--- src/rtl/inport_conditioner.sv ---
// ----------------------------------------------------------------------------
// inport_conditioner
//   Conditions the raw board switches and the Stop push-button before they
//   reach the CPU datapath. Every raw input is brought into the Clock domain
//   through a flip-flop synchroniser. The switch word is then debounced as a
//   single unit, so only whole, settled words ever appear on inport_data. The
//   Stop level is debounced by an independent channel with the same rules.
//
// Ports
//   Clock          in   1      system clock, rising edge
//   Reset          in   1      asynchronous, active-high reset
//   sw_raw         in   WIDTH  raw switch levels (asynchronous, may bounce)
//   btn_stop_raw   in   1      raw Stop button level (asynchronous, may bounce)
//   inport_data    out  WIDTH  debounced switch word, registered
//   inport_changed out  1      1-cycle pulse when inport_data takes a new value
//   busy           out  1      high while the word channel is settling
//   stop_out       out  1      debounced Stop level, registered
//   stop_press     out  1      1-cycle pulse on a debounced 0->1 of stop_out
// ----------------------------------------------------------------------------
module inport_conditioner #(
    parameter int WIDTH        = 32,
    parameter int SYNC_STAGES  = 2,
    parameter int DEBOUNCE_CNT = 50000,
    parameter int CNT_W        = 16
) (
    input  logic             Clock,
    input  logic             Reset,
    input  logic [WIDTH-1:0] sw_raw,
    input  logic             btn_stop_raw,
    output logic [WIDTH-1:0] inport_data,
    output logic             inport_changed,
    output logic             busy,
    output logic             stop_out,
    output logic             stop_press
);

    // Reject configurations the counter or synchroniser cannot support.
    if (DEBOUNCE_CNT < 1) begin : g_bad_debounce
        $error("inport_conditioner: DEBOUNCE_CNT must be at least 1");
    end
    if (SYNC_STAGES < 2) begin : g_bad_sync
        $error("inport_conditioner: SYNC_STAGES must be at least 2");
    end
    if ((64'd1 << CNT_W) < 64'(DEBOUNCE_CNT)) begin : g_bad_cnt_w
        $error("inport_conditioner: CNT_W too narrow for DEBOUNCE_CNT-1");
    end

    localparam logic [CNT_W-1:0] CNT_MAX = CNT_W'(DEBOUNCE_CNT - 1);

    typedef enum logic {
        ST_STABLE = 1'b0,
        ST_SETTLE = 1'b1
    } state_t;

    // Synchroniser chains; index 0 is the stage fed by the raw pin.
    logic [SYNC_STAGES-1:0][WIDTH-1:0] r_sw_sync;
    logic [SYNC_STAGES-1:0]            r_stop_sync;
    logic [WIDTH-1:0]                  w_sw_s;
    logic                              w_stop_s;

    // Word channel
    state_t           r_state;
    state_t           w_state_next;
    logic [WIDTH-1:0] r_cand;
    logic [CNT_W-1:0] r_cnt;
    logic             w_load_cand;
    logic             w_cnt_inc;
    logic             w_commit;

    // Stop channel
    logic             r_stop_settle;
    logic             r_stop_cand;
    logic [CNT_W-1:0] r_stop_cnt;

    // ------------------------------------------------------------------
    // Synchronisers
    // ------------------------------------------------------------------
    always_ff @(posedge Clock or posedge Reset) begin
        if (Reset) begin
            r_sw_sync   <= '0;
            r_stop_sync <= '0;
        end else begin
            r_sw_sync   <= {r_sw_sync[SYNC_STAGES-2:0], sw_raw};
            r_stop_sync <= {r_stop_sync[SYNC_STAGES-2:0], btn_stop_raw};
        end
    end

    assign w_sw_s   = r_sw_sync[SYNC_STAGES-1];
    assign w_stop_s = r_stop_sync[SYNC_STAGES-1];

    // ------------------------------------------------------------------
    // Word FSM: state register
    // ------------------------------------------------------------------
    always_ff @(posedge Clock or posedge Reset) begin
        if (Reset) begin
            r_state <= ST_STABLE;
        end else begin
            r_state <= w_state_next;
        end
    end

    // ------------------------------------------------------------------
    // Word FSM: next state and datapath controls
    // ------------------------------------------------------------------
    always_comb begin
        w_state_next = r_state;
        w_load_cand  = 1'b0;
        w_cnt_inc    = 1'b0;
        w_commit     = 1'b0;
        case (r_state)
            ST_STABLE: begin
                if (w_sw_s != inport_data) begin
                    w_load_cand  = 1'b1;
                    w_state_next = ST_SETTLE;
                end
            end
            ST_SETTLE: begin
                if (w_sw_s != r_cand) begin
                    // Input moved again: restart the stability window.
                    w_load_cand = 1'b1;
                end else if (r_cnt == CNT_MAX) begin
                    w_state_next = ST_STABLE;
                    // A word that bounced back to the committed value
                    // finishes silently.
                    w_commit     = (r_cand != inport_data);
                end else begin
                    w_cnt_inc = 1'b1;
                end
            end
            default: w_state_next = ST_STABLE;
        endcase
    end

    assign busy = (r_state == ST_SETTLE);

    // ------------------------------------------------------------------
    // Word datapath: candidate, counter, committed word
    // ------------------------------------------------------------------
    always_ff @(posedge Clock or posedge Reset) begin
        if (Reset) begin
            r_cand         <= '0;
            r_cnt          <= '0;
            inport_data    <= '0;
            inport_changed <= 1'b0;
        end else begin
            inport_changed <= w_commit;
            if (w_load_cand) begin
                r_cand <= w_sw_s;
                r_cnt  <= '0;
            end else if (w_cnt_inc) begin
                r_cnt <= r_cnt + 1'b1;
            end
            if (w_commit) begin
                inport_data <= r_cand;
            end
        end
    end

    // ------------------------------------------------------------------
    // Stop channel: same restart/commit rules as the word, one bit wide
    // ------------------------------------------------------------------
    always_ff @(posedge Clock or posedge Reset) begin
        if (Reset) begin
            r_stop_settle <= 1'b0;
            r_stop_cand   <= 1'b0;
            r_stop_cnt    <= '0;
            stop_out      <= 1'b0;
            stop_press    <= 1'b0;
        end else begin
            stop_press <= 1'b0;
            if (!r_stop_settle) begin
                if (w_stop_s != stop_out) begin
                    r_stop_cand   <= w_stop_s;
                    r_stop_cnt    <= '0;
                    r_stop_settle <= 1'b1;
                end
            end else if (w_stop_s != r_stop_cand) begin
                r_stop_cand <= w_stop_s;
                r_stop_cnt  <= '0;
            end else if (r_stop_cnt == CNT_MAX) begin
                r_stop_settle <= 1'b0;
                if (r_stop_cand != stop_out) begin
                    stop_out   <= r_stop_cand;
                    // Pulse only on the press, never on the release.
                    stop_press <= r_stop_cand;
                end
            end else begin
                r_stop_cnt <= r_stop_cnt + 1'b1;
            end
        end
    end

endmodule

--- config.mk ---
export PLATFORM = ihp-sg13g2
export DESIGN_NAME = inport_conditioner
export DESIGN_NICKNAME = d
export VERILOG_FILES = /design/src/rtl/inport_conditioner.sv
export SDC_FILE = /design/constraint.sdc
export NUM_CORES = 1
export LEC_CHECK = 0
export BUFFER_PORTS_ARGS = -buffer_cell sg13g2_buf_2
export CAP_MARGIN = 10
export CORE_AREA = 22 22 217 220
export CTS_BUF_LIST = sg13g2_buf_16
export DETAILED_ROUTE_END_ITERATION = 10
export DIE_AREA = 0 0 239 242
export GPL_ROUTABILITY_DRIVEN = 0
export PLACE_DENSITY = 0.54
export SYNTH_ARGS = -nofsm -noshare
export SYNTH_HDL_FRONTEND = slang
export SYNTH_SLANG_ARGS = --single-unit
--- constraint.sdc ---
create_clock -name Clock -period 3.6 [get_ports Clock]
set_input_delay 0.36 -clock Clock [delete_from_list [all_inputs] [get_ports Clock]]
set_output_delay 0.36 -clock Clock [all_outputs]
set_load 0.02 [all_outputs]
--- ihp-sg13g2_excerpts/config.mk ---
# From ihp-sg13g2/config.mk (excerpt)
# A value set with ?= is a default, which the design's own settings replace.
export DONT_USE_CELLS += \
sg13g2_lgcp_1 \
sg13g2_sighold \
sg13g2_slgcp_1 \
sg13g2_dfrbp_2
export MIN_ROUTING_LAYER    ?= Metal2
export MAX_ROUTING_LAYER    ?= Metal5
--- ihp-sg13g2_excerpts/tech.lef ---
# From ihp-sg13g2/lef/sg13g2_tech.lef (excerpt)
LAYER Metal1
  TYPE ROUTING ;
  DIRECTION HORIZONTAL ;
  PITCH 0.42 ;
  WIDTH 0.16 ;
END Metal1
LAYER Metal2
  TYPE ROUTING ;
  DIRECTION VERTICAL ;
  PITCH 0.48 ;
  WIDTH 0.20 ;
END Metal2
LAYER Metal3
  TYPE ROUTING ;
  DIRECTION HORIZONTAL ;
  PITCH 0.42 ;
  WIDTH 0.20 ;
END Metal3
LAYER Metal4
  TYPE ROUTING ;
  DIRECTION VERTICAL ;
  PITCH 0.48 ;
  WIDTH 0.20 ;
END Metal4
LAYER Metal5
  TYPE ROUTING ;
  DIRECTION HORIZONTAL ;
  PITCH 0.42 ;
  WIDTH 0.20 ;
END Metal5
# From ihp-sg13g2/lef/sg13g2_stdcell.lef (excerpt)
SITE CoreSite
  CLASS CORE ;
  SIZE 0.48 BY 3.78 ;
END CoreSite
--- ihp-sg13g2_excerpts/setRC.tcl ---
# From ihp-sg13g2/setRC.tcl (excerpt)
# Resistance in kohm and capacitance in pF, per um of wire. Final timing uses extracted values instead.
set_layer_rc -layer Metal2 -resistance 2.53519E-03 -capacitance 1.69121E-04
set_layer_rc -layer Metal3 -resistance 1.54329E-03 -capacitance 1.82832E-04
set_layer_rc -layer Metal4 -resistance 6.31424E-04 -capacitance 1.66454E-04
set_layer_rc -layer Metal5 -resistance 6.84051E-04 -capacitance 8.57431E-05
set_wire_rc -signal -resistance 2.07259E-03 -capacitance 1.73072E-04
set_wire_rc -clock -resistance 2.48603E-03 -capacitance 1.44812E-04
--- ihp-sg13g2_excerpts/cells.lib ---
/* An excerpt, not the whole library; the values are those that the flow read. Cells: for some kinds
   of gate, the type with the most instances after synthesis of run 1. It also covers part of the
   worst setup path after synthesis of run 1. Some of that path's arcs have their delay table, with
   only the index points near the path's slews and loads. Of an arc's conditions, only those that
   set its delay on the path are kept. Everything else is left out. */
/* ihp-sg13g2/lib/sg13g2_stdcell_typ_1p20V_25C.lib */
library (sg13g2_stdcell_typ_1p20V_25C) {
  delay_model : table_lookup;
  capacitive_load_unit (1,pf);
  leakage_power_unit : "1pW";
  time_unit : "1ns";
  voltage_unit : "1V";
  nom_temperature : 25;
  nom_voltage : 1.2;
  operating_conditions (sg13g2_stdcell_typ_1p20V_25C) {
    process : 1;
    temperature : 25;
    voltage : 1.2;
  }
  lu_table_template (TIMING_DELAY_7x7ds1) {
    variable_1 : input_net_transition;
    variable_2 : total_output_net_capacitance;
  }
  cell (sg13g2_and3_2) {
    area : 12.7008;
    pin (X) {
      direction : "output";
      function : "(A*B*C)";
      timing () {
        related_pin : "B";
        timing_sense : positive_unate;
        timing_type : combinational;
        cell_rise (TIMING_DELAY_7x7ds1) {
          index_1 ("0.0186, 0.0966, 0.174");
          index_2 ("0.001, 0.0468");
          values ( \
            "0.121094, 0.210044", \
            "0.153584, 0.242931", \
            "0.179479, 0.270298" \
          );
        }
      }
    }
    pin (A) {
      direction : "input";
      capacitance : 0.00255446;
    }
    pin (B) {
      direction : "input";
      capacitance : 0.00252396;
    }
    pin (C) {
      direction : "input";
      capacitance : 0.00252784;
    }
  }
  cell (sg13g2_dfrbpq_1) {
    area : 48.9888;
    cell_leakage_power : 510.516;
    pin (Q) {
      direction : "output";
      function : "IQ";
      timing () {
        related_pin : "CLK";
        timing_sense : non_unate;
        timing_type : rising_edge;
        cell_fall (TIMING_DELAY_7x7ds1) {
          index_1 ("0.0186, 0.0966, 0.174");
          index_2 ("0.001, 0.0234");
          values ( \
            "0.154285, 0.209118", \
            "0.191894, 0.246853", \
            "0.217177, 0.272107" \
          );
        }
      }
    }
    pin (CLK) {
      direction : "input";
      capacitance : 0.00276968;
    }
    pin (D) {
      direction : "input";
      capacitance : 0.00141962;
    }
    pin (RESET_B) {
      direction : "input";
      capacitance : 0.00508666;
    }
    ff (IQ,IQN) {
      clear : "RESET_B'";
      clocked_on : "CLK";
      next_state : "D";
    }
  }
  cell (sg13g2_mux2_1) {
    area : 18.144;
    cell_leakage_power : 246.339;
    pin (X) {
      direction : "output";
      function : "(!S*A0)+(S*A1)";
      timing () {
        related_pin : "S";
        timing_sense : negative_unate;
        timing_type : combinational;
        when : "(A0 * !A1)";
        cell_fall (TIMING_DELAY_7x7ds1) {
          index_1 ("0.0186, 0.0966");
          index_2 ("0.001, 0.0234, 0.039");
          values ( \
            "0.138607, 0.204684, 0.240811", \
            "0.171992, 0.237997, 0.274246" \
          );
        }
      }
    }
    pin (A0) {
      direction : "input";
      capacitance : 0.00278055;
    }
    pin (A1) {
      direction : "input";
      capacitance : 0.00288461;
    }
    pin (S) {
      direction : "input";
      capacitance : 0.00505031;
    }
  }
  cell (sg13g2_nand4_1) {
    area : 10.8864;
    pin (Y) {
      direction : "output";
      function : "!(A*B*C*D)";
      timing () {
        related_pin : "B";
        timing_sense : negative_unate;
        timing_type : combinational;
        cell_fall (TIMING_DELAY_7x7ds1) {
          index_1 ("0.0186, 0.0966");
          index_2 ("0.001, 0.0234");
          values ( \
            "0.0712232, 0.249198", \
            "0.0971045, 0.281225" \
          );
        }
      }
    }
    pin (A) {
      direction : "input";
      capacitance : 0.00287103;
    }
    pin (B) {
      direction : "input";
      capacitance : 0.00301034;
    }
    pin (C) {
      direction : "input";
      capacitance : 0.00302907;
    }
    pin (D) {
      direction : "input";
      capacitance : 0.00299934;
    }
  }
  cell (sg13g2_nor3_2) {
    area : 16.3296;
    pin (Y) {
      direction : "output";
      function : "!(A+B+C)";
      timing () {
        related_pin : "A";
        timing_sense : negative_unate;
        timing_type : combinational;
        cell_rise (TIMING_DELAY_7x7ds1) {
          index_1 ("0.0966, 0.174");
          index_2 ("0.001, 0.0468");
          values ( \
            "0.0948904, 0.301871", \
            "0.109775, 0.323608" \
          );
        }
      }
    }
    pin (A) {
      direction : "input";
      capacitance : 0.00575969;
    }
    pin (B) {
      direction : "input";
      capacitance : 0.0057518;
    }
    pin (C) {
      direction : "input";
      capacitance : 0.00557185;
    }
  }
  cell (sg13g2_xor2_1) {
    area : 14.5152;
    cell_leakage_power : 184.817;
    pin (X) {
      direction : "output";
      function : "(A^B)";
      timing () {
        related_pin : "A";
        timing_sense : positive_unate;
        timing_type : combinational;
        when : "!B";
        cell_fall (TIMING_DELAY_7x7ds1) {
          index_1 ("0.0186, 0.0966");
          index_2 ("0.001, 0.0234");
          values ( \
            "0.0876569, 0.14919", \
            "0.116582, 0.179129" \
          );
        }
      }
    }
    pin (A) {
      direction : "input";
      capacitance : 0.00574527;
    }
    pin (B) {
      direction : "input";
      capacitance : 0.00513561;
    }
  }
}
[After elaboration in Yosys (flattened, before gate mapping)]
Cells that the tools add are included.
Storage, ports and cells
  register bits: 168
  input bits: 35
  output and inout bits: 36
  logic and storage cells: 60
Cells by class
  $add $sub $neg: 2
  eq/ne operators: 10
  muxes and demuxes: 28
  bitwise operators: 2
  reductions and logical operators: 5
Operators by type and width (number)
  $mux 16: 6
  $ne 32x32->1: 3
  $add 16x1->16 const B: 2
  $eq 16x16->1 const B: 2
  $mux 1: 20
  $pmux 1 s2: 2
  $reduce_and 2->1: 2
  $reduce_and 4->1: 1
  $reduce_bool 2->1: 2
  $ne 1x1->1: 3
  $ne 3x3->1 const B: 1
  $ne 2x1->1 const B: 1
  $not 1->1: 2

[Depth between registers and ports, before layout]
Gate-level depths: netlist of run 1.
  depth in word-level cells: 6
  gate-level depth with buffers: 9
  depth with buffers taken out: 7

[Worst setup path before layout of run 1]
No wires, ideal clock.
  path type: flip-flop to flip-flop
  from: register r_cand[3]
  to: register inport_data[0]
  setup time: 0.122 ns
  arrival time: 1.321 ns
  required time: 3.478 ns
  path slack: 2.157 ns
  stages on the path, launching flop included: 8
  buffers on the path: 1
  period minus slack after synthesis: 1.443 ns
  path through: dfrbpq_1 -> xor2_1 -> nor4_2 -> and3_2 -> nand4_1 -> nor3_2 -> buf_8 -> mux2_1
Between the ends
  word-level cells in the longest chain between the ends: 4
  elaborated cells between the ends (all ways): 5
  classes of those cells: eq/ne: 2; mux: 3
RTL lines
  start, declared: line 64  | logic [WIDTH-1:0] r_cand;
  start signal, assigned: line 148  | r_cand <= w_sw_s;
  $ne 32x32->1: line 125  | w_commit = (r_cand != inport_data);
  $mux 1: line 121  | end else if (r_cnt == CNT_MAX) begin
  $mux 1 *: line 118  | if (w_sw_s != r_cand) begin
  $mux 1 *: line 110  | case (r_state)
  end signal, assigned: line 154  | inport_data <= r_cand;
  end, declared: line 30  | output logic [WIDTH-1:0] inport_data,
Every way passes the cells marked *; elsewhere a longest branch is shown, timed or not.
A chain may end at the register's enable or synchronous reset.

[Worst setup path after layout of run 1]
  from: register inport_data[0]
  to: register r_cand[25]
Between the ends
  word-level cells in the longest chain between the ends: 3
RTL lines
  $ne 32x32->1: line 112  | if (w_sw_s != inport_data) begin
  $mux 1: line 112
  $pmux 1 s2: line 110
No other way between the ends.

[The excerpt's cells in the synthesized netlist of run 1]
Instances and area
  dfrbpq_1: number 168, area 8230.1 um2
  xor2_1: number 68, area 987.0 um2
  mux2_1: number 61, area 1106.8 um2
  nand4_1: number 17, area 185.1 um2
  nor3_2: number 2, area 32.7 um2
  and3_2: number 1, area 12.7 um2
  other types (26): number 250, area 2598.2 um2
  total: number 567, area 13152.5 um2

[Slew, load and delay along the worst setup path after synthesis of run 1]
No wires, ideal clock.
Launch
  path type: flip-flop to flip-flop
  launch clock arrival: 0.0000 ns
Arcs
  dfrbpq_1: timing arc CLK -> Q, edges rise -> fall, slew at the input 0.0000 ns, load 0.0163 pF, arc delay 0.1828 ns
  xor2_1: timing arc A -> X, edges fall -> fall, slew at the input 0.0584 ns, load 0.0058 pF, arc delay 0.1158 ns
  nor4_2: timing arc A -> Y, edges fall -> rise, slew at the input 0.0617 ns, load 0.0026 pF, arc delay 0.1347 ns
  and3_2: timing arc B -> X, edges rise -> rise, slew at the input 0.0880 ns, load 0.0087 pF, arc delay 0.1651 ns
  nand4_1: timing arc B -> Y, edges rise -> fall, slew at the input 0.0464 ns, load 0.0089 pF, arc delay 0.1439 ns
  nor3_2: timing arc A -> Y, edges fall -> rise, slew at the input 0.1412 ns, load 0.0363 pF, arc delay 0.2661 ns
  buf_8: timing arc A -> X, edges rise -> rise, slew at the input 0.2621 ns, load 0.0510 pF, arc delay 0.1595 ns
  mux2_1: timing arc S -> X, edges rise -> fall, slew at the input 0.0484 ns, load 0.0014 pF, arc delay 0.1526 ns
End of the path
  arrival time: 1.3205 ns
  required time: 3.4776 ns
  path slack: 2.1570 ns

==> reports/summary.log, run 1 <==
qor: detailed_routing.viasPerCell 6.34
qor: timing.final_critical_path_setup_slack 1.10 ns
qor: synth.synth.ff_latch_count 168
qor: timing.number_of_max_fanout_violations_in_the_final_report 1
qor: timing.max_slew.worst_pin.slew 0.790 ns
qor: clock_network.cts.sink_count 168
qor: floorplanning.die-area 57800 sq um
qor: run_status.status finished, violations left
qor: synth.synth_nets 602
qor: worst_setup_path.worstPathCellList xor2_1, nor4_1, nand4_1, nor4_1, nor2_2, buf_1, buf_1, mux2_1
qor: timing.max_slew_margin 0.685
qor: placement.hpwlAfterDp 17500 um
qor: worst_setup_path.reg_to_reg_startpoint inport_data[0]
qor: global_routing.grt_max_degree 17
qor: clock_network.cts-root-to-sink-buffers 3
qor: detailed_routing.drt_iter0_drc 147
qor: placement.placed_cell_area 13900 sq um
qor: layout.final.fill_count 2225
qor: floorplanning.core_area 38300 sq um
qor: power.vdd_ir_drop_max 4.99 mV
qor: worst_hold_path.min_path_type input port to flop
qor: synth.synthesis.area 13200 sq um
qor: clock_network.cts.clk_slew.worst_paths 0.02 ns
qor: timing.final-setup-viol-count 0
qor: worst_setup_path.cp_num_buf_inv 2
qor: detailed_routing.wl_per_cell 32.2 um
qor: timing.post-route-min-period 2.50 ns
qor: synth.syn-mean-instance-area 23.2 sq um
qor: worst_setup_path.critPathLaunchType flop
qor: timing.timing.setup.tns 0 ns
qor: synth.ys_warn_count 1
qor: worst_hold_path.whs_path_depth 1
qor: synth.synth_cell_types 32
qor: power.power.total 5.38 mW
qor: timing.rsz_0062_raised_after_global_routing no
qor: synth.synth-seq-area-share 0.626
qor: layout.postLayoutCoreUtil 0.422
qor: layout.final_common_cell sg13g2_dfrbpq_1
qor: layout.area.growth.synth_to_final 22.8%
qor: detailed_routing.number_of_search_and_repair_iterations_in_the_first_detailed_routing_pass 4
qor: worst_hold_path.worst_hold_start sw_raw[13]
qor: timing.finalHoldViolations 0
qor: layout.final_area 16100 sq um
qor: clock_network.ctsResizeCount 0
qor: timing.finalHoldWorstSlack 0.156 ns
qor: detailed_routing.via_count 4544
qor: global_routing.grt_pass1_vias 4925
qor: detailed_routing.wirelength_metal2 12200 um
qor: detailed_routing.routed_length_on_metal4 162 um
qor: worst_setup_path.worst_path_largest_cell_delay 0.67 ns
qor: global_routing.grt_pass1_wl 35400 um
qor: timing.max_clock_freq 401 MHz
qor: worst_setup_path.cp-end-kind flop
qor: floorplanning.dieWidth 239 um
qor: floorplanning.start_util 0.343
qor: global_routing.grt_antenna_before_repair 0
qor: worst_setup_path.critical_path_class flop to flop
qor: clock_network.h-tree-depth 5
qor: layout.layout.nets 746
qor: worst_setup_path.timing.critical_path.arrival 2.66 ns
qor: timing.final.setup_skew 0.0111 ns
qor: worst_setup_path.critical-path-slowest-cell sg13g2_nor4_1
qor: placement.post-place-cells 660
qor: worst_setup_path.r2r_cell_count 8
qor: worst_setup_path.number_of_gates_on_the_worst_path_with_buffers_counted 8
qor: timing.fin_crit_sh 0.693
qor: layout.drive_above_1_share 0.180
qor: clock_network.hold_bufs_at_cts 0
qor: synth.synthCells 567
qor: detailed_routing.drc_errors 0
qor: detailed_routing.drtAntennaViolNets 0
qor: floorplanning.tapCellCount 0
qor: power.power.density_cell_area 333 nW/um^2
qor: worst_setup_path.critical_path_peak_fanout 8
qor: floorplanning.num_rows 52
qor: layout.fin_cells 717
qor: clock_network.post-cts-setup-buffers 0
qor: placement.place.port_buffers 70
qor: layout.top_library_cells_by_usage_in_the_layout_fill_and_taps_aside 168 x sg13g2_dfrbpq_1, 71 x sg13g2_buf_2, 68 x sg13g2_xor2_1, 61 x sg13g2_mux2_1, 49 x sg13g2_buf_16
qor: run.maxCapViolCount 0
qor: global_routing.globalRouteOverflowTotal 0
qor: worst_setup_path.timing.critical_path.from inport_data[0]
qor: detailed_routing.metal3RoutedLength 10700 um
qor: floorplanning.die_height 242 um
qor: floorplanning.top_level_port_count 71
qor: detailed_routing.wl 23100 um
qor: placement.post-place-ws 1.18 ns
qor: clock_network.clock_latency 0.29 ns
qor: worst_setup_path.critPathRequiredTime 3.77 ns
qor: global_routing.grt_util_all_layers 0.0543
qor: worst_setup_path.critPathTopFamily simple AND/OR/NAND/NOR gates
qor: detailed_routing.routed.top_layer Metal4
qor: clock_network.clock_tree.root_cell sg13g2_buf_16
qor: clock_network.cts_tree done
qor: timing.final_max_slew_viol_count 0
qor: clock_network.cts-buffers-inserted 49
qor: layout.diode_insertion_count_for_antenna_repair 0
qor: power.power_leakage 1510 nW
qor: run_status.violations max-fanout violations
[routing by layer]
layer	vias up	track usage
Metal2	2113	0.131
Metal5	-	0
Metal1	2391	-
Metal4	0	0.0000764
Metal3	40	0.0904
[registers in the layout (all words and copies together) (netlist names)]
name / count
busy: 1
r_cnt: 16
r_stop_cand: 1
inport_data: 32
inport_changed: 1
stop_press: 1
r_cand: 32
stop_out: 1
w_sw_s: 32
r_stop_cnt: 16
r_sw_sync: 32
r_stop_sync: 2
r_stop_settle: 1
[area by class of cell]
| cell class | instances | area (sq um) | area share |
|---|---|---|---|
| Clock inverter | 8 | 43.5 | 0.00270 |
| Sequential cell | 168 | 8230 | 0.510 |
| Clock buffer | 49 | 2220 | 0.138 |
| Inverter | 8 | 43.5 | 0.00270 |
| Multi-Input combinational cell | 371 | 4660 | 0.288 |
| Timing Repair Buffer | 113 | 949 | 0.0588 |
[Yosys cell counts]
cell type,number,area share
sg13g2_nor4_1,26,0.022
sg13g2_and3_1,4,0.0039
sg13g2_a22oi_1,1,0.00082
sg13g2_nand4_1,17,0.014
sg13g2_buf_4,3,0.0033
sg13g2_inv_1,8,0.0033
sg13g2_nor3_1,6,0.0041
sg13g2_and4_1,1,0.0011
sg13g2_nor3_2,2,0.0025
sg13g2_nand3b_1,1,0.00097
sg13g2_or3_1,2,0.0019
sg13g2_nor2_2,1,0.00083
sg13g2_buf_8,3,0.0054
sg13g2_nand3_1,10,0.0069
sg13g2_a21oi_1,16,0.011
sg13g2_xnor2_1,45,0.050
sg13g2_xor2_1,68,0.075
sg13g2_buf_2,3,0.0021
sg13g2_dfrbpq_1,168,0.63
sg13g2_o21ai_1,10,0.0069
sg13g2_buf_1,11,0.0061
sg13g2_nor2b_1,3,0.0021
sg13g2_or2_1,9,0.0062
sg13g2_nand2_1,32,0.018
sg13g2_and2_1,5,0.0034
sg13g2_nand2b_1,5,0.0034
sg13g2_nor4_2,2,0.0033
sg13g2_nor2_1,28,0.015
sg13g2_mux2_1,61,0.084
sg13g2_and3_2,1,0.00097
sg13g2_mux2_2,3,0.0046
sg13g2_a21o_1,12,0.012
[cell families after synthesis]
group	synth area share
AND/OR/NAND/NOR	0.110
AO/OA/AOI/OAI	0.0303
flip-flops	0.626
multiplexers	0.0887
XOR/XNOR	0.125
buffers and inverters	0.0201
[power by group]
group	total (mW)	switching (mW)	internal, mW
Sequential	2.59	0.0356	2.55
Clock	2.69	0.710	1.98
Combinational	0.109	0.0574	0.0516
[worst paths after layout]
path	to	slack, ns
min in group asynchronous	r_sw_sync[5]	0.40
worst min-delay path	r_sw_sync[13]	0.16
worst min register to register	w_sw_s[19]	0.19
worst max-delay path	r_cand[25]	1.10
worst max register to register	r_cand[25]	1.10
max in group asynchronous	r_cand[6]	2.19
No activity file was read; power rests on OpenSTA's default activity.
==> run 2, diff against run 1 <==
Settings changed: ABC_AREA set to 1, CORE_AREA 22 22 217 220 to 22 22 219 222, DIE_AREA 0 0 239 242 to 0 0 241 244.
Clock period 3.6 ns to 2.28 ns, I/O delays scaled along.
==> run 2 against run 1 <==
The run still ends with max-fanout violations unresolved; flip-flop and latch count stayed put; final cell count grew 30%; synthesized cell count grew 30%; clock skew is 0.0042 ns lower.
==> reports/summary.log, run 2 <==
qor: floorplanning.core_area 38700 sq um
qor: synth.synthCells 737
qor: layout.fin_cells 934
qor: placement.hpwlAfterDp 18100 um
qor: timing.rsz_0062_raised_after_global_routing no
qor: placement.place.port_buffers 70
qor: detailed_routing.number_of_search_and_repair_iterations_in_the_first_detailed_routing_pass 4
qor: worst_setup_path.worstPathCellList xnor2_1, nand2_1, nor2_1, nand2_1, nor2b_1, nand3_1, nand2_2, buf_1, buf_2, buf_1, nor2_1, a21oi_1
qor: worst_hold_path.min_path_type input port to flop
qor: global_routing.grt_max_degree 17
qor: global_routing.grt_pass1_wl 36900 um
qor: layout.diode_insertion_count_for_antenna_repair 0
qor: layout.area.growth.synth_to_final 27.2%
qor: synth.yosys-top-cells-area sg13g2_dfrbpq_1 62%, sg13g2_xnor2_1 7.8%, sg13g2_nand2_1 6.4%
qor: layout.top_library_cells_by_usage_in_the_layout_fill_and_taps_aside 168 x sg13g2_dfrbpq_1, 117 x sg13g2_nand2_1, 95 x sg13g2_nor2_1, 85 x sg13g2_inv_1, 74 x sg13g2_buf_2
qor: timing.fin_crit_sh 0.787
qor: timing.max_slew.worst_pin.slew 0.282 ns
qor: global_routing.grt_antenna_before_repair 0
qor: worst_setup_path.cp_num_buf_inv 3
qor: global_routing.globalRouteOverflowTotal 0
qor: detailed_routing.drt_iter0_drc 189
qor: detailed_routing.wl 23800 um
qor: layout.layout.nets 963
qor: synth.synth-seq-area-share 0.617
qor: layout.final.fill_count 2317
qor: floorplanning.num_rows 52
qor: layout.drive_above_1_share 0.152
qor: worst_hold_path.whs_endpoint r_sw_sync[17]
qor: floorplanning.tapCellCount 0
qor: detailed_routing.drc_errors 0
qor: layout.final_common_cell sg13g2_dfrbpq_1
qor: worst_setup_path.timing.critical_path.arrival 1.95 ns
qor: timing.max_clock_freq 557 MHz
qor: synth.yosys.cell_count.top_type sg13g2_dfrbpq_1
qor: worst_setup_path.critical-path-slowest-cell sg13g2_dfrbpq_1
qor: clock_network.cts.clk_slew.worst_paths 0.02 ns
qor: clock_network.cts-root-to-sink-buffers 3
qor: synth.synth.ff_latch_count 168
qor: timing.final-setup-viol-count 0
qor: synth.ys_warn_count 1
qor: clock_network.cts.sink_count 168
qor: floorplanning.dieWidth 241 um
qor: timing.final.setup_skew 0.00689 ns
qor: worst_setup_path.reg_to_reg_startpoint inport_data[23]
qor: clock_network.clock_tree.root_cell sg13g2_buf_16
qor: worst_setup_path.r2r_cell_count 12
qor: timing.timing.setup.tns 0 ns
qor: clock_network.h-tree-depth 5
qor: synth.synth_commonest_cells 168 x sg13g2_dfrbpq_1, 117 x sg13g2_nand2_1, 95 x sg13g2_nor2_1, 78 x sg13g2_inv_1, 72 x sg13g2_xnor2_1
qor: detailed_routing.viasPerCell 5.55
qor: timing.max_slew_margin 0.887
qor: worst_setup_path.critPathTopFamily simple AND/OR/NAND/NOR gates
qor: detailed_routing.via_count 5188
qor: detailed_routing.drtAntennaViolNets 0
qor: global_routing.grt_util_all_layers 0.0556
qor: worst_setup_path.critical_path_peak_fanout 8
qor: floorplanning.start_util 0.345
qor: worst_setup_path.timing.rr.end r_cand[11]
qor: worst_setup_path.cp-end-kind flop
qor: timing.post-route-min-period 1.79 ns
qor: synth.synth_cell_types 28
qor: run_status.violations max-fanout violations
qor: timing.finalHoldViolations 0
qor: synth.top_cell_type_s_share_of_synthesized_area 0.617
qor: floorplanning.die-area 58800 sq um
qor: worst_hold_path.whs_path_depth 1
qor: floorplanning.top_level_port_count 71
qor: synth.synth_nets 772
qor: worst_setup_path.critPathRequiredTime 2.43 ns
qor: power.vdd_ir_drop_max 24.1 mV
qor: worst_setup_path.critPathLaunchType flop
qor: worst_setup_path.critical_path_class flop to flop
qor: global_routing.grt_pass1_vias 5533
qor: worst_setup_path.worst_path_largest_cell_delay 0.23 ns
qor: power.power_leakage 1470 nW
qor: clock_network.cts_tree done
qor: worst_setup_path.r2r_setup_slack 0.49 ns
qor: timing.number_of_max_fanout_violations_in_the_final_report 1
qor: synth.synthesis.area 13300 sq um
qor: placement.post-place-cells 845
qor: run_status.status finished, violations left
qor: worst_hold_path.worst_hold_start sw_raw[17]
qor: timing.final_max_slew_viol_count 0
qor: run.maxCapViolCount 0
qor: floorplanning.die_height 244 um
qor: detailed_routing.wl_per_cell 25.4 um
qor: synth.synth_largest_area_cell sg13g2_dfrbpq_1
qor: synth.most_common_flop_cell_mapped_by_yosys sg13g2_dfrbpq_1
qor: clock_network.clock_latency 0.29 ns
qor: synth.syn-mean-instance-area 18.1 sq um
qor: power.power.density_cell_area 512 nW/um^2
qor: clock_network.cts-buffers-inserted 49
-- run 2: changes by cell type after synthesis, sizes merged, moves of 6 or more --
cell / previous run / this run
a21o: 12 / 0
a21oi: 16 / 39
inv: 8 / 83
mux2: 64 / 1
nand2: 32 / 122
nor2: 29 / 98
nor2b: 3 / 9
nor3: 8 / 27
nor4: 28 / 4
o21ai: 10 / 51
or2: 9 / 0
xnor2: 45 / 72
xor2: 68 / 15
-- run 2: cell families after synthesis --
logic type	after synthesis	synth area share
muxes	1	0.00136
and+or+nand+nor	291	0.175
buffers and inverters	100	0.0507
xor gates and xnor gates	87	0.0947
AOI/OAI and AO/OA	90	0.0616
DFF	168	0.617
-- run 2: cell type report --
type                            instances  area, sq um  share of cell area
Multi-Input combinational cell        469         4430               0.261
Clock inverter                          8         43.5             0.00257
Clock buffer                           49         2220               0.131
Inverter                               83          470              0.0277
Sequential cell                       168         8230               0.485
Timing Repair Buffer                  157         1560              0.0922
-- run 2: worst max path at each step --
stage,from,end,slack (ns),cells past startpoint
2_1_floorplan,Reset,busy,0.39,1
3_3_place_gp,inport_data[23],r_cand[8],0.49,12
3_5_place_dp,inport_data[23],r_cand[2],0.47,12
4_1_cts,inport_data[16],r_cand[11],0.44,12
5_1_grt,inport_data[23],r_cand[11],0.29,12
6_report,inport_data[23],r_cand[11],0.49,12
-- run 2: stage by stage --
step | hold WS (ns) | total power [mW] | area, sq um | utilization | worst slack (ns)
after floorplan | 0.184 | 4.34 | 13300 | - | 0.390
after global placement | 0.184 | 4.42 | 14200 | 0.366 | 0.495
after detailed placement | 0.184 | 4.42 | 14200 | 0.366 | 0.469
after CTS | 0.00130 | 8.72 | 16800 | 0.433 | 0.438
after global routing | 0.00122 | 8.92 | 17000 | 0.439 | 0.294
final | 0.0356 | 8.68 | 17000 | 0.439 | 0.486
-- run 2: worst reg2reg max path, stage by stage (launching register included) --
cell,delay [ns]
sg13g2_dfrbpq_1,0.23
sg13g2_xnor2_1,0.11
sg13g2_nand2_1,0.08
sg13g2_nor2_1,0.07
sg13g2_nand2_1,0.08
sg13g2_nor2b_1,0.11
sg13g2_nand3_1,0.20
sg13g2_nand2_2,0.13
sg13g2_buf_1,0.19
sg13g2_buf_2,0.16
sg13g2_buf_1,0.17
sg13g2_nor2_1,0.06
sg13g2_a21oi_1,0.08
-- run 2: where the power goes --
group          switching, mW  internal (mW)
clock network           1.14           3.12
registers             0.0615           4.06
logic                  0.162          0.141
-- run 2: what timing repair did --
| action | CTS | global route |
|---|---|---|
| setup buffers | 0 | 0 |
| resized for setup | 0 | 0 |
| endpoints found under the hold margin | 20 | 12 |
| endpoints found under the setup margin | 0 | 0 |
| hold buffers | 20 | 12 |
-- run 2: routing by layer --
layer   vias to the layer above  GRT usage  wire length, um
Metal5                        -          0                0
Metal3                       25     0.0926            10800
Metal1                     2873          -                -
Metal4                        0          0              116
Metal2                     2290      0.134            12900
==> run 3, diff against run 2 <==
Settings changed: PLACE_DENSITY 0.54 to 0.52.
Clock period 2.28 ns to 1.71 ns, I/O delays scaled along.
==> run 3 against run 2 <==
The run still ends with max-fanout violations unresolved; flip-flop and latch count unchanged; register-to-register slack worse by 0.30 ns; power rose by 34%; combinational power up 36%; clock power grew 34%; utilization is 0.56 points higher; routed wire length up 3.4%; cell area grew 1.3%; maximum frequency up 18%; critical path depth unchanged; clock skew is essentially flat; critical path type unchanged.
==> reports/summary.log, run 3 (same netlist as run 2, synthesis figures left out) <==
qor: run_status.status finished, violations left
qor: run_status.violations max-fanout violations
qor: floorplanning.dieWidth 241 um
qor: detailed_routing.routed_length_on_metal4 144 um
qor: clock_network.h-tree-depth 5
qor: detailed_routing.via_count 5245
qor: clock_network.cts.sink_count 168
qor: power.power.clock.fraction 0.492
qor: worst_setup_path.reg_to_reg_startpoint inport_data[23]
qor: floorplanning.start_util 0.345
qor: detailed_routing.viasPerCell 5.52
qor: timing.final-setup-viol-count 0
qor: clock_network.cts-buffers-inserted 49
qor: detailed_routing.metal3RoutedLength 11100 um
qor: timing.timing.setup.tns 0 ns
qor: worst_setup_path.timing.critical_path.from inport_data[23]
qor: detailed_routing.wl 24600 um
qor: detailed_routing.wl_per_cell 25.9 um
qor: power.power.internal 9.76 mW
qor: power.total_switching_power 1.84 mW
qor: detailed_routing.drtAntennaViolNets 0
qor: detailed_routing.number_of_search_and_repair_iterations_in_the_first_detailed_routing_pass 4
qor: timing.max_slew_margin 0.883
qor: timing.max_clock_freq 656 MHz
qor: worst_setup_path.cp-end-kind flop
qor: layout.top_library_cells_by_usage_in_the_layout_fill_and_taps_aside 168 x sg13g2_dfrbpq_1, 117 x sg13g2_nand2_1, 95 x sg13g2_nor2_1, 85 x sg13g2_inv_1, 82 x sg13g2_buf_2
qor: detailed_routing.drc_errors 0
qor: timing.fin_crit_sh 0.892
qor: global_routing.grt_util_all_layers 0.0573
qor: worst_setup_path.cp_num_buf_inv 3
qor: global_routing.grt_pass1_vias 5666
qor: power.vdd_ir_drop_max 13.5 mV
qor: power.power_leakage 1470 nW
qor: floorplanning.die-area 58800 sq um
qor: layout.final_common_cell sg13g2_dfrbpq_1
qor: timing.max_slew.worst_pin.slew 0.293 ns
qor: clock_network.clock_latency 0.29 ns
qor: layout.layout.nets 979
qor: timing.finalHoldViolations 0
qor: placement.placed_cell_area 14300 sq um
qor: placement.place.port_buffers 70
qor: timing.rsz_0062_raised_after_global_routing no
qor: worst_setup_path.critPathRequiredTime 1.87 ns
qor: worst_setup_path.critPathLaunchType flop
qor: layout.fin_cells 950
qor: worst_setup_path.critPathTopFamily simple AND/OR/NAND/NOR gates
qor: floorplanning.top_level_port_count 71
qor: layout.drive_above_1_share 0.164
qor: clock_network.clock_tree.root_cell sg13g2_buf_16
qor: layout.final_area 17200 sq um
qor: layout.final.fill_count 2288
qor: power.power_frac_seq 0.473
qor: timing.finalHoldWorstSlack 0.130 ns
qor: floorplanning.tapCellCount 0
qor: floorplanning.num_rows 52
qor: power.swShare 0.159
qor: layout.diode_insertion_count_for_antenna_repair 0
qor: timing.number_of_max_fanout_violations_in_the_final_report 1
qor: worst_setup_path.critical_path_class flop to flop
qor: floorplanning.die_height 244 um
qor: clock_network.cts-root-to-sink-buffers 3
qor: worst_setup_path.critical_path_peak_fanout 8
qor: global_routing.grt_antenna_before_repair 0
qor: floorplanning.core_area 38700 sq um
qor: timing.final_max_slew_viol_count 0
qor: power.power.share.combinational 0.035
qor: detailed_routing.drt_iter0_drc 181
qor: worst_hold_path.min_path_type input port to async pin
qor: worst_setup_path.critical-path-slowest-cell sg13g2_dfrbpq_1
qor: global_routing.globalRouteOverflowTotal 0
qor: worst_setup_path.timing.critical_path.arrival 1.69 ns
qor: placement.post-place-cells 856
qor: clock_network.cts_tree done
qor: detailed_routing.wirelength_metal2 13400 um
qor: global_routing.grt_pass1_wl 38200 um
qor: worst_setup_path.worstPathCellList xnor2_1, nand2_1, nor2_1, nand2_1, nor2b_1, nand3_1, nand2_2, buf_8, buf_2, buf_2, nor2_1, a21oi_1
qor: global_routing.grt_max_degree 17
qor: timing.final.setup_skew 0.00667 ns
qor: placement.hpwlAfterDp 18600 um
qor: clock_network.cts.clk_slew.worst_paths 0.02 ns
qor: worst_setup_path.worst_path_largest_cell_delay 0.25 ns
qor: power.power.density_cell_area 676 nW/um^2
qor: timing.post-route-min-period 1.52 ns
qor: layout.area.growth.synth_to_final 28.8%
qor: run.maxCapViolCount 0
-- run 3: what timing repair did --
| action | CTS | global route |
|---|---|---|
| hold buffers | 33 | 0 |
| setup buffers | 1 | 3 |
| resized for setup | 3 | 3 |
| cloned | 0 | 0 |
| endpoints found under the setup margin | 19 | 20 |
| endpoints found under the hold margin | 33 | 0 |
| pin swaps | 1 | 1 |
-- run 3: worst paths after layout --
path | endpoint | slack [ns] | depth (start not counted)
setup / recovery | r_cand[8] | 0.19 | 12
hold / removal | w_sw_s[20] | 0.13 | 2
setup reg to reg | r_cand[8] | 0.19 | 12
hold reg to reg | w_sw_s[8] | 0.19 | 0
max in group asynchronous | r_stop_cnt[5] | 1.02 | 5
min in group Clock | w_sw_s[8] | 0.19 | 0
-- run 3: layout make-up --
cell class,count,area (sq um),share of cell area
Clock buffer,49,2220,0.129
Multi-Input combinational cell,469,4450,0.259
Clock inverter,8,43.5,0.00253
Timing Repair Buffer,173,1770,0.103
Sequential cell,168,8230,0.479
Inverter,83,474,0.0276
-- run 3: layer usage --
| metal | track usage | share of wire |
|---|---|---|
| Metal2 | 0.139 | 0.54 |
| Metal3 | 0.0948 | 0.45 |
| Metal5 | 0 | 0 |
| Metal4 | 0 | 0.0059 |
-- run 3: metrics by stage --
step / setup WS [ns] / util / total power [mW]
final: 0.186 / 0.444 / 11.6
after global routing: 0.00186 / 0.444 / 11.9
after CTS: 0.0729 / 0.443 / 11.7
after detailed placement: -0.111 / 0.370 / 5.89
after global placement: 0.142 / 0.370 / 5.89
after floorplan: 0.456 / - / 5.77
-- run 3: power by group through the flow --
stage | sequential (mW) | combinational [mW] | clock [mW]
floorplan | 5.50 | 0.264 | 0
global placement | 5.52 | 0.368 | 0
detailed placement | 5.52 | 0.371 | 0
CTS | 5.49 | 0.419 | 5.76
global route | 5.50 | 0.465 | 5.94
finish | 5.49 | 0.411 | 5.71
